--- src/rtl/hazard_ctrl.sv ---
// hazard_ctrl: forwarding-source selection, load-use bubbles, memory-wait
// stalls and multi-cycle branch flush for the LC-3b pipeline, with a
// memory-wait watchdog and saturating stall/bubble performance counters.
module hazard_ctrl #(
  parameter int REG_W       = 3,
  parameter int NUM_SRC     = 2,
  parameter int NUM_FWD     = 2,
  parameter int FLUSH_LEN   = 2,
  parameter int TIMEOUT     = 256,
  parameter int CNT_W       = 16,
  parameter int ZERO_REG_HW = 0,
  localparam int SEL_W      = $clog2(NUM_FWD + 1)
) (
  input  logic                       clk,
  input  logic                       reset,
  input  logic [NUM_SRC*REG_W-1:0]   src_addr,
  input  logic [NUM_SRC-1:0]         src_valid,
  input  logic [NUM_FWD*REG_W-1:0]   dest_addr,
  input  logic [NUM_FWD-1:0]         dest_we,
  input  logic                       mem_read0,
  input  logic                       mem_access0,
  input  logic                       dmem_resp,
  input  logic                       branch_taken,
  output logic [NUM_SRC*SEL_W-1:0]   fwd_sel,
  output logic                       stall_front,
  output logic                       stall_mem,
  output logic                       bubble,
  output logic                       flush,
  output logic                       timeout_err,
  output logic [CNT_W-1:0]           stall_cycles,
  output logic [CNT_W-1:0]           bubble_cnt
);

  localparam int FCNT_W = (FLUSH_LEN > 1) ? $clog2(FLUSH_LEN) : 1;
  localparam int WAIT_W = (TIMEOUT > 1) ? $clog2(TIMEOUT) : 1;

  typedef enum logic {RUN, MEM_WAIT} state_t;

  state_t                         state, state_next;
  logic [FCNT_W-1:0]              flush_cnt;
  logic [WAIT_W-1:0]              wait_cnt;
  logic [NUM_SRC-1:0][NUM_FWD-1:0] match;
  logic [NUM_SRC*SEL_W-1:0]       sel_raw;
  logic                           load_use;
  logic                           stall_mem_raw;
  logic                           flush_raw;

  // Source/stage comparator matrix, with optional hardwired-zero masking.
  always_comb begin
    // NOTE: every combinational output gets a default first so no path leaves
    // it unassigned, which would otherwise infer a latch.
    match = '0;
    for (int i = 0; i < NUM_SRC; i++) begin
      for (int k = 0; k < NUM_FWD; k++) begin
        match[i][k] = src_valid[i] & dest_we[k]
                    & (src_addr[i*REG_W +: REG_W] == dest_addr[k*REG_W +: REG_W])
                    & ((ZERO_REG_HW == 0) || (src_addr[i*REG_W +: REG_W] != '0));
      end
    end
  end

  // Youngest matching stage wins: scan oldest to youngest, last hit sticks.
  always_comb begin
    sel_raw  = '0;
    load_use = 1'b0;
    for (int i = 0; i < NUM_SRC; i++) begin
      for (int k = NUM_FWD - 1; k >= 0; k--) begin
        if (match[i][k]) sel_raw[i*SEL_W +: SEL_W] = SEL_W'(k + 1);
      end
      load_use = load_use | match[i][0];
    end
    load_use = load_use & mem_read0;
  end

  assign stall_mem_raw = mem_access0 & ~dmem_resp;
  assign flush_raw     = branch_taken | (flush_cnt != '0);

  // Zero-latency control outputs, all forced low while reset is held.
  always_comb begin
    fwd_sel     = '0;
    stall_mem   = 1'b0;
    flush       = 1'b0;
    stall_front = 1'b0;
    bubble      = 1'b0;
    if (!reset) begin
      fwd_sel     = sel_raw;
      stall_mem   = stall_mem_raw;
      flush       = flush_raw;
      stall_front = stall_mem_raw | (load_use & ~flush_raw);
      bubble      = load_use & ~stall_mem_raw & ~flush_raw;
    end
  end

  // Memory-wait FSM next state; it only feeds the watchdog.
  always_comb begin
    state_next = state;
    case (state)
      RUN:      if (stall_mem_raw) state_next = MEM_WAIT;
      MEM_WAIT: if (dmem_resp)     state_next = RUN;
      default:                     state_next = RUN;
    endcase
  end

  // FSM state register.
  always_ff @(posedge clk) begin
    // NOTE: sequential state uses non-blocking assignments so every register
    // samples pre-edge values regardless of block ordering.
    if (reset) state <= RUN;
    else       state <= state_next;
  end

  // Branch flush length counter; frozen while memory stalls the back end.
  always_ff @(posedge clk) begin
    if (reset)                                flush_cnt <= '0;
    else if (branch_taken)                    flush_cnt <= FCNT_W'(FLUSH_LEN - 1);
    else if (flush_cnt != '0 && !stall_mem_raw) flush_cnt <= flush_cnt - FCNT_W'(1);
  end

  // Watchdog: counts consecutive unanswered wait cycles, sticky error.
  always_ff @(posedge clk) begin
    if (reset) begin
      wait_cnt    <= '0;
      timeout_err <= 1'b0;
    end else if (state == MEM_WAIT && !dmem_resp) begin
      if (wait_cnt == WAIT_W'(TIMEOUT - 1)) timeout_err <= 1'b1;
      else                                  wait_cnt    <= wait_cnt + WAIT_W'(1);
    end else begin
      wait_cnt <= '0;
    end
  end

  // Saturating performance counters.
  always_ff @(posedge clk) begin
    if (reset) begin
      stall_cycles <= '0;
      bubble_cnt   <= '0;
    end else begin
      if (stall_front && stall_cycles != '1) stall_cycles <= stall_cycles + CNT_W'(1);
      if (bubble && bubble_cnt != '1)        bubble_cnt   <= bubble_cnt + CNT_W'(1);
    end
  end

endmodule

--- config.mk ---
export PLATFORM = ihp-sg13g2
export DESIGN_NAME = hazard_ctrl
export DESIGN_NICKNAME = d
export VERILOG_FILES = /design/src/rtl/hazard_ctrl.sv
export SDC_FILE = /design/constraint.sdc
export NUM_CORES = 1
export LEC_CHECK = 0
export ABC_AREA = 1
export BUFFER_PORTS_ARGS = -buffer_cell sg13g2_buf_2
export CAP_MARGIN = 15
export CORE_ASPECT_RATIO = 1.1
export CORE_MARGIN = 20
export CORE_UTILIZATION = 45
export DETAILED_ROUTE_END_ITERATION = 8
export PLACE_DENSITY = 0.69
export RECOVER_POWER = 100
export SYNTH_ARGS = -nofsm -noshare
export SYNTH_HDL_FRONTEND = slang
export SYNTH_SLANG_ARGS = --single-unit
--- constraint.sdc ---
create_clock -name clk -period 2.47 [get_ports clk]
set_clock_uncertainty 0.15 [all_clocks]
set_input_delay 0.247 -clock clk [delete_from_list [all_inputs] [get_ports clk]]
set_output_delay 0.247 -clock clk [all_outputs]
set_load 0.05 [all_outputs]
==> results of run 1 <==
==> worst max-delay path by stage <==
stage | depth (start not counted) | end | from | slack [ns]
floorplan | 12 | stall_cycles[10]$_SDFFE_PP0P_ | stall_cycles[0]$_SDFFE_PP0P_ | 0.54
global placement | 12 | stall_cycles[4]$_SDFFE_PP0P_ | stall_cycles[0]$_SDFFE_PP0P_ | 0.41
detailed placement | 11 | stall_cycles[5]$_SDFFE_PP0P_ | stall_cycles[0]$_SDFFE_PP0P_ | 0.37
CTS | 11 | stall_cycles[5]$_SDFFE_PP0P_ | stall_cycles[0]$_SDFFE_PP0P_ | 0.35
global route | 11 | bubble_cnt[7]$_SDFFE_PP0P_ | bubble_cnt[0]$_SDFFE_PP0P_ | 0.08
finish | 11 | bubble_cnt[3]$_SDFFE_PP0P_ | bubble_cnt[0]$_SDFFE_PP0P_ | 0.29
==> per-stage QoR <==
step | util [%] | instance area (sq um) | hold WS [ns] | instances | setup WS (ns)
global placement | 55.56 | 5443 | 0.1295 | 420 | 0.4064
CTS | 57.17 | 5601 | 0.03189 | 434 | 0.3509
finish | 55.98 | 5485 | 0.04839 | 434 | 0.2907
global route | 55.98 | 5485 | 0.02407 | 434 | 0.07546
floorplan | - | 4903 | 0.1099 | 354 | 0.5410
detailed placement | 55.56 | 5443 | 0.1303 | 420 | 0.3695
==> cell usage in the layout, fill, tap and decap left out, drive strengths merged <==
cell and count:
and3 2, a21oi 37, nand2 58, nor2 30, nand3 26, inv 41
dfrbpq 43, nor2b 4, o21ai 5, tiehi 43, xor2 8, xnor2 15
and2 4, or2 1, buf 87, nor3 16, nand4 4, nor4 3
nand2b 7
==> sequential cells by signal, indices dropped and copies added, names as in the netlist <==
signal        count
bubble_cnt       16
flush_cnt         1
stall_cycles     16
state             1
timeout_err       1
wait_cnt          8
==> area by class of cell <==
| class | instances | area [sq um] | area share [%] |
|---|---|---|---|
| Tie cell | 43 | 312.1 | 5.690 |
| Multi-Input combinational cell | 220 | 2107 | 38.41 |
| Sequential cell | 43 | 2107 | 38.41 |
| Timing Repair Buffer | 78 | 604.2 | 11.02 |
| Inverter | 36 | 197.8 | 3.606 |
| Clock inverter | 5 | 27.22 | 0.4962 |
| Clock buffer | 9 | 130.6 | 2.382 |
==> kinds of logic after synthesis <==
| group | after synthesis | share of synthesized area (%) |
|---|---|---|
| compound gates | 42 | 9.116 |
| xor+xnor | 23 | 7.261 |
| buf+inv | 48 | 7.340 |
| flops | 43 | 45.82 |
| other cells | 1 | 0.1579 |
| simple gates | 155 | 30.31 |
==> worst max-delay path, cell delays in order, from the launching register on <==
cell and delay, ns:
dfrbpq_1 0.24, nand2_2 0.09, nor3_1 0.21, nand4_1 0.18, nor3_1 0.19, nand3_1 0.17
nor3_1 0.18, nand3_1 0.27, buf_1 0.19, nand3_1 0.07, nand2_1 0.06, nor2_1 0.06
==> routing by layer <==
layer,global-route usage [%],vias up
Metal1,-,1237
Metal2,16.65,956
Metal3,8.630,33
Metal4,0.2533,0
Metal5,0,-
==> report_power, final <==
| group | internal, uW | switching [uW] |
|---|---|---|
| clock network | 140 | 163 |
| registers | 952 | 4.81 |
| logic | 32.0 | 68.0 |
==> results_dict.tcl, run 1 <==
set metrics [dict create \
    synth_area_sq_mm 0.004598 \
    cts_resized 0 \
    top_layer "Metal4" \
    drc_errors 0 \
    post-synth-top-area-cell "dfrbpq_1" \
    end_kind "flip-flop" \
    setup_viol_count_final 0 \
    rrSetupSlack_ns 0.29 \
    reg2reg_from "bubble_cnt[0]$_SDFFE_PP0P_" \
    crit_fanout 7 \
    power.total_uw 1360 \
    grt_pass1_wl_mm 13.62 \
    cts_sinks 43 \
    die_y_um 146.0 \
    dp_hpwl_mm 6.977 \
    numCtsBuffers 9 \
    rows 27 \
    hold_path.startpoint "branch_taken" \
    timing.slew.headroom_pct 88.23 \
    via_count 2226 \
    drive_gt1_share_pct 13.82 \
    reg2reg_to "bubble_cnt[3]$_SDFFE_PP0P_" \
    synth_cell_types 28 \
    wl_per_cell_um 19.62 \
    synth_cells 312 \
    cp_data_arrival_time_ns 2.14 \
    grt_pass1_vias 2229 \
    leakage_uw 0.2824 \
    hold_viol 0 \
    synth_area_leaders "dfrbpq_1 46%, nand2_1 6.0%, a21oi_1 5.9%" \
    nets 453 \
    hold_buffers 0 \
    cts_tree "done" \
    required_ns 2.43 \
    antennaDiodeCount 0 \
    io_pins 63 \
    period_share_pct 88.23 \
    ys_seq_area_share_pct 45.82 \
    synth_top_area_share_pct 45.82 \
    dr.pass1.iters 4 \
    drv_fanout 0 \
    grt_start_max_net_pins 9 \
    synth-seq-cells 43 \
    synth_ff_type "dfrbpq_1" \
    routed_via_density 5.129 \
    die_w_um 136.4 \
    fillCellCount 597 \
    yosys_warnings 1 \
    setup.worst_path.start_class "flip-flop" \
    ant_nets 0 \
    grt_overflow 0 \
    clock_latency_ns 0.23 \
    htreeDepth 3 \
    yosysMostFrequentCell "dfrbpq_1" \
    antenna_found_initial 0 \
    tapCellCount 0 \
    slew_viol_final 0 \
    status "finished, final reports clean" \
    track_usage_pct 6.174 \
    place_congestion 0.4899 \
    power_density_mw_per_mm2 247.9 \
    wl_metal2_mm 4.996 \
    metal3WireLength_mm 3.345 \
    rsz0062_at_grt "no" \
    timing.fmax_ghz 0.4589 \
    hold_class "in -> reg" \
    initial_core_util_pct 46.93 \
    io_buffers 62 \
    metal4_length_um 175 \
    area_growth_pct 19.30 \
    min_path_cells 3 \
    synthTopCellsByCount "43 x dfrbpq_1, 38 x nand2_1, 35 x inv_1, 30 x a21oi_1, 26 x nand3_1" \
    wl_mm 8.517 \
    holdPathEnd "flush_cnt$_SDFFE_PP0P_" \
    tightest_slew_ns 0.2951 \
    finalCriticalPeriod_ns 2.179 \
    drt_iter0_markers 141 \
    synth.avg_cell_area_sq_um 14.74 \
    critPathKind "reg -> reg" \
    core_sq_mm 0.009798 \
    tns_ns 0 \
    max_cap_violations 0 \
    cts_buffer_depth 2 \
    peakVddDrop_mv 2.675 \
    dieArea_sq_mm 0.01991 \
    r2r_cells 11 \
    cts_root_buf "buf_4" \
    path_clk_slew_ns 0.05 \
    postCtsSetupBuffers 0 \
]
No activity file was read; power rests on OpenSTA's default activity.
==> run 2, diff against run 1 <==
--- a/config.mk
+++ b/config.mk
@@ -10,9 +10,8 @@
 export CAP_MARGIN = 15
 export CORE_ASPECT_RATIO = 1.1
 export CORE_MARGIN = 20
-export CORE_UTILIZATION = 45
+export CORE_UTILIZATION = 40
 export DETAILED_ROUTE_END_ITERATION = 8
-export PLACE_DENSITY = 0.69
 export RECOVER_POWER = 100
 export SYNTH_ARGS = -nofsm -noshare
 export SYNTH_HDL_FRONTEND = slang
==> run 2 against run 1 <==
Die area up 8.9%. Flip-flop and latch count did not move. Sequential share of layout area decreased by 0.16 points. Clock power grew 2%. Worst setup slack worse by 0.013 ns. Cell count up 0.23%. First-iteration DRC count increased by 11%. Core utilization is 6.6 points lower. Design area grew 0.43%. Sequential power about the same. Critical endpoint is now stall_cycles[1]$_SDFFE_PP0P_.
==> results_dict.tcl, run 2 (synthesized netlist as in run 1, its figures left out) <==
set metrics [dict create \
    final_common_cell "buf_1" \
    ff_latch_area_sq_mm 0.002107 \
    dr.pass1.iters 4 \
    routed_via_density 5.094 \
    postCtsSetupBuffers 0 \
    dp_hpwl_mm 7.116 \
    grt_pass1_vias 2280 \
    die_y_um 152.4 \
    rsz0062_at_grt "no" \
    p_switching_uw 240.8 \
    antennaDiodeCount 0 \
    rows 29 \
    drt_iter0_markers 157 \
    path_clk_slew_ns 0.05 \
    tns_ns 0 \
    drc_errors 0 \
    swShare_pct 17.64 \
    cp-startpoint "stall_cycles[0]$_SDFFE_PP0P_" \
    cts_resized 0 \
    status "finished, final reports clean" \
    required_ns 2.44 \
    cts_tree "done" \
    fillCellCount 701 \
    max_cap_violations 0 \
    p_seq_share_pct 70.1 \
    dieArea_sq_mm 0.02168 \
    tightest_slew_ns 0.3746 \
    htreeDepth 3 \
    crit_end "stall_cycles[1]$_SDFFE_PP0P_" \
    wl_mm 8.761 \
    hold_buffers 0 \
    hold_viol 0 \
    timing.slew.headroom_pct 85.06 \
    reg2reg_from "stall_cycles[0]$_SDFFE_PP0P_" \
    cts_buffer_depth 2 \
    power_density_mw_per_mm2 247.8 \
    finalCriticalPeriod_ns 2.193 \
    place_congestion 0.5579 \
    area_growth_pct 19.81 \
    numCtsBuffers 9 \
    setup_viol_count_final 0 \
    wl_per_cell_um 20.14 \
    grt_overflow 0 \
    drive_gt1_share_pct 14.71 \
    antenna_found_initial 0 \
    critPathKind "reg -> reg" \
    tapCellCount 0 \
    cpPeakStageDelay_ns 0.23 \
    ant_nets 0 \
    nets 454 \
    r2r_cells 12 \
    power.total_uw 1365 \
    slew_viol_final 0 \
    grt_pass1_wl_mm 13.92 \
    crit_top_cell "nand2_2" \
    die_w_um 142.2 \
    grt_start_max_net_pins 9 \
    track_usage_pct 5.736 \
    rrSetupSlack_ns 0.28 \
    layout_common_cells "59 x buf_1, 43 x dfrbpq_1, 43 x tiehi" \
    p_int_uw 1124 \
    cp_data_arrival_time_ns 2.16 \
    pwr-share-clk_pct 22.6 \
    period_share_pct 88.77 \
    cts_sinks 43 \
    final_area_sq_mm 0.005509 \
    initial_core_util_pct 41.22 \
    top_regs "bubble_cnt: 16 flops, stall_cycles: 16 flops, wait_cnt: 8 flops" \
    combPwrFrac_pct 7.4 \
    timing.fmax_ghz 0.4561 \
    clock_latency_ns 0.23 \
    postLayoutCoreUtil_pct 49.38 \
    place_area_sq_mm 0.005449 \
    io_buffers 62 \
    reg2reg_to "stall_cycles[1]$_SDFFE_PP0P_" \
    timing.hold.ws_ns 0.04718 \
    multi_input_area_sq_mm 0.002125 \
    core_sq_mm 0.01115 \
    timing.critical_path.buf_inv 1 \
    cpMaxStageDelayCell "dfrbpq_1" \
    hold_class "in -> reg" \
    peakVddDrop_mv 2.512 \
    cts_root_buf "buf_4" \
    via_count 2216 \
    path_cells "nand2_2, nor3_1, nand4_1, nor3_1, nand3_1, nor3_2, nand3_1, nand2_2, buf_1, nand2_2, nand2_2, nor2_2" \
    cp_top_family "simple AND/OR/NAND/NOR gates" \
    end_kind "flip-flop" \
    setup.worst_path.start_class "flip-flop" \
    leakage_uw 0.3653 \
    drv_fanout 0 \
    path_depth 12 \
    crit_fanout 8 \
    io_pins 63 \
]
[run 2: cell types whose count changed in the layout (fill, tap and decap cells not counted), sizes merged]
cell,before,now
buf,87,88
[run 2: metrics by stage]
step,setup slack [ns],std cells
2_1_floorplan,0.5410,354
3_3_place_gp,0.3580,421
3_5_place_dp,0.2873,421
4_1_cts,0.2655,435
5_1_grt,0.04755,435
6_report,0.2774,435
[run 2: worst min-delay path by stage]
| stage | depth (start not counted) | to | start | slack [ns] |
|---|---|---|---|---|
| 2_1_floorplan | 1 | wait_cnt[2]$_SDFFE_PP0N_ | wait_cnt[2]$_SDFFE_PP0N_ | 0.11 |
| 3_3_place_gp | 1 | wait_cnt[2]$_SDFFE_PP0N_ | wait_cnt[2]$_SDFFE_PP0N_ | 0.12 |
| 3_5_place_dp | 1 | wait_cnt[2]$_SDFFE_PP0N_ | wait_cnt[2]$_SDFFE_PP0N_ | 0.14 |
| 4_1_cts | 3 | flush_cnt$_SDFFE_PP0P_ | branch_taken | 0.04 |
| 5_1_grt | 3 | flush_cnt$_SDFFE_PP0P_ | branch_taken | 0.03 |
| 6_report | 3 | flush_cnt$_SDFFE_PP0P_ | branch_taken | 0.05 |
[run 2: area by class of cell]
| type | count | share of cell area [%] |
|---|---|---|
| flip-flops and latches | 43 | 38.24 |
| clock inverters | 5 | 0.4941 |
| tie cells | 43 | 5.665 |
| multi-input cells | 220 | 38.57 |
| inverters | 36 | 3.590 |
| clock buffers | 9 | 2.372 |
| repair buffers | 79 | 11.07 |
[run 2: power by group through the flow]
stage               logic [uW]  clock network, uW  registers [uW]
finish                     101                308             956
global placement           103                  0             969
global route               112                358             955
floorplan                 58.7                  0             982
detailed placement         104                  0             969
CTS                        104                320             956
[run 2: tightest hold or removal path, cell delays in order]
cell	delay, ns
buf_2	0.07
inv_1	0.03
a21oi_1	0.05
[run 2: layer usage]
layer / GRT usage [%] / wire [um] / up-vias
Metal5: 0 / 0 / -
Metal4: 0 / 160 / 0
Metal3: 9.325 / 3885 / 31
Metal2: 14.09 / 4715 / 945
Metal1: - / - / 1240
==> run 3, diff against run 2 <==
--- a/config.mk
+++ b/config.mk
@@ -6,7 +6,7 @@
 export NUM_CORES = 1
 export LEC_CHECK = 0
 export ABC_AREA = 1
-export BUFFER_PORTS_ARGS = -buffer_cell sg13g2_buf_2
+export BUFFER_PORTS_ARGS = -buffer_cell sg13g2_buf_4
 export CAP_MARGIN = 15
 export CORE_ASPECT_RATIO = 1.1
 export CORE_MARGIN = 20
==> run 3 against run 2 <==
Power up 0.13%. Critical path depth unchanged. Clock power down 1%. Hold slack worse by 0.011 ns. Register-to-register slack about the same. Flip-flop and latch count unchanged. Clock-buffer cell count unchanged. Maximum frequency up 0.31%. Wire length down 1.8%. Design area up 1.4%.
==> results_dict.tcl, run 3 (synthesized netlist as in run 1, its figures left out) <==
set metrics [dict create \
    required_ns 2.42 \
    drv_fanout 0 \
    path_clk_slew_ns 0.05 \
    critPathKind "reg -> reg" \
    path_cells "nand2_1, nor3_2, nand4_1, nor3_2, nand3_1, nor3_1, nand3_1, buf_1, buf_1, nand2_1, nand2_1, a21oi_1" \
    dp_hpwl_mm 7.045 \
    grt_overflow 0 \
    dieArea_sq_mm 0.02168 \
    cts_resized 0 \
    htreeDepth 3 \
    cts_tree "done" \
    setup_viol_count_final 0 \
    setup.worst_path.start_class "flip-flop" \
    ant_nets 0 \
    crit_fanout 6 \
    postLayoutCoreUtil_pct 50.05 \
    drive_gt1_share_pct 13.63 \
    layout_common_cells "56 x buf_1, 46 x nand2_1, 43 x dfrbpq_1, 43 x tiehi, 40 x inv_1" \
    timing.critical_path.buf_inv 2 \
    timing.fmax_ghz 0.4575 \
    timing.slew.headroom_pct 85.17 \
    via_count 2214 \
    leakage_uw 0.3662 \
    hold_viol 0 \
    cp_top_family "simple AND/OR/NAND/NOR gates" \
    cts_sinks 43 \
    grt_pass1_vias 2274 \
    die_w_um 142.2 \
    initial_core_util_pct 41.22 \
    tapCellCount 0 \
    rsz0062_at_grt "no" \
    max_cap_violations 0 \
    cts_buffer_depth 2 \
    top_regs "bubble_cnt: 16 flops, stall_cycles: 16 flops, wait_cnt: 8 flops" \
    io_pins 63 \
    slew_viol_final 0 \
    track_usage_pct 5.773 \
    cpPeakStageDelay_ns 0.24 \
    nets 452 \
    end_kind "flip-flop" \
    area_growth_pct 21.43 \
    die_y_um 152.4 \
    place_congestion 0.5530 \
    drt_iter0_markers 88 \
    drc_errors 0 \
    busiest_layer "Metal2" \
    numCtsBuffers 9 \
    finalCriticalPeriod_ns 2.186 \
    grt_util_metal2_pct 14.81 \
    tns_ns 0 \
    postCtsSetupBuffers 0 \
    power_density_mw_per_mm2 244.8 \
    use_metal4_pct 0 \
    hold_class "in -> reg" \
    wl_per_cell_um 19.87 \
    grt_pass1_wl_mm 14.22 \
    routed_via_density 5.113 \
    antenna_found_initial 0 \
    grt_use_metal3_pct 8.896 \
    clock_latency_ns 0.23 \
    peakVddDrop_mv 2.504 \
    dr.pass1.iters 4 \
    hold_buffers 0 \
    crit_top_cell "nand2_1" \
    cts_root_buf "buf_4" \
    status "finished, final reports clean" \
    cpMaxStageDelayCell "dfrbpq_1" \
    cp_data_arrival_time_ns 2.14 \
    core_sq_mm 0.01115 \
    io_buffers 62 \
    final_common_cell "buf_1" \
    rows 29 \
    wl_mm 8.603 \
    period_share_pct 88.49 \
    grt_start_max_net_pins 9 \
    tightest_slew_ns 0.3719 \
    antennaDiodeCount 0 \
]
run 3: cell count changes in the layout (fill, tap and decap cells not counted):
cell	delta
buf_4	+20
nand2_1	+6
nand2_2	-6
buf_2	-19
buf_1	-3
run 3: path summary, 6_finish.rpt:
path / endpoint / depth (start not counted) / start / slack (ns)
hold reg to reg: wait_cnt[2]$_SDFFE_PP0N_ / 1 / wait_cnt[2]$_SDFFE_PP0N_ / 0.14
setup reg to reg: bubble_cnt[7]$_SDFFE_PP0P_ / 12 / bubble_cnt[0]$_SDFFE_PP0P_ / 0.28
setup / recovery: bubble_cnt[7]$_SDFFE_PP0P_ / 12 / bubble_cnt[0]$_SDFFE_PP0P_ / 0.28
hold / removal: flush_cnt$_SDFFE_PP0P_ / 3 / branch_taken / 0.04
run 3: through the flow:
stage               power, uW  hold WS [ns]  setup slack (ns)  area [sq um]  std cells
global route             1422       0.02106           0.05533          5583        433
CTS                      1390       0.02359            0.3191          5931        433
finish                   1367       0.03616            0.2843          5583        433
detailed placement       1086        0.1326            0.3282          5773        419
floorplan                1040        0.1099            0.5410          4903        354
global placement         1085        0.1242            0.3607          5773        419
run 3: report_power, final:
group / switching, uW / internal [uW]
clock: 164 / 140
sequential: 5.13 / 951
combinational: 67.1 / 38.8
run 3: tightest hold or removal path, stage by stage:
cell,delay [ns]
buf_4,0.06
inv_1,0.03
a21oi_1,0.04
run 3: layout make-up:
class,instances,area [sq um]
fill,686,5572
sequential,43,2107
multi-input combinational,220,2103
timing repair buffer,77,705.8
tie,43,312.1
inverter,36,197.8
clock buffer,9,130.6
clock inverter,5,27.22
run 3: layer usage:
metal	part of all wire, %	routed length (um)
Metal5	0.27	23
Metal4	2.1	182
Metal3	44	3810
Metal2	53	4587
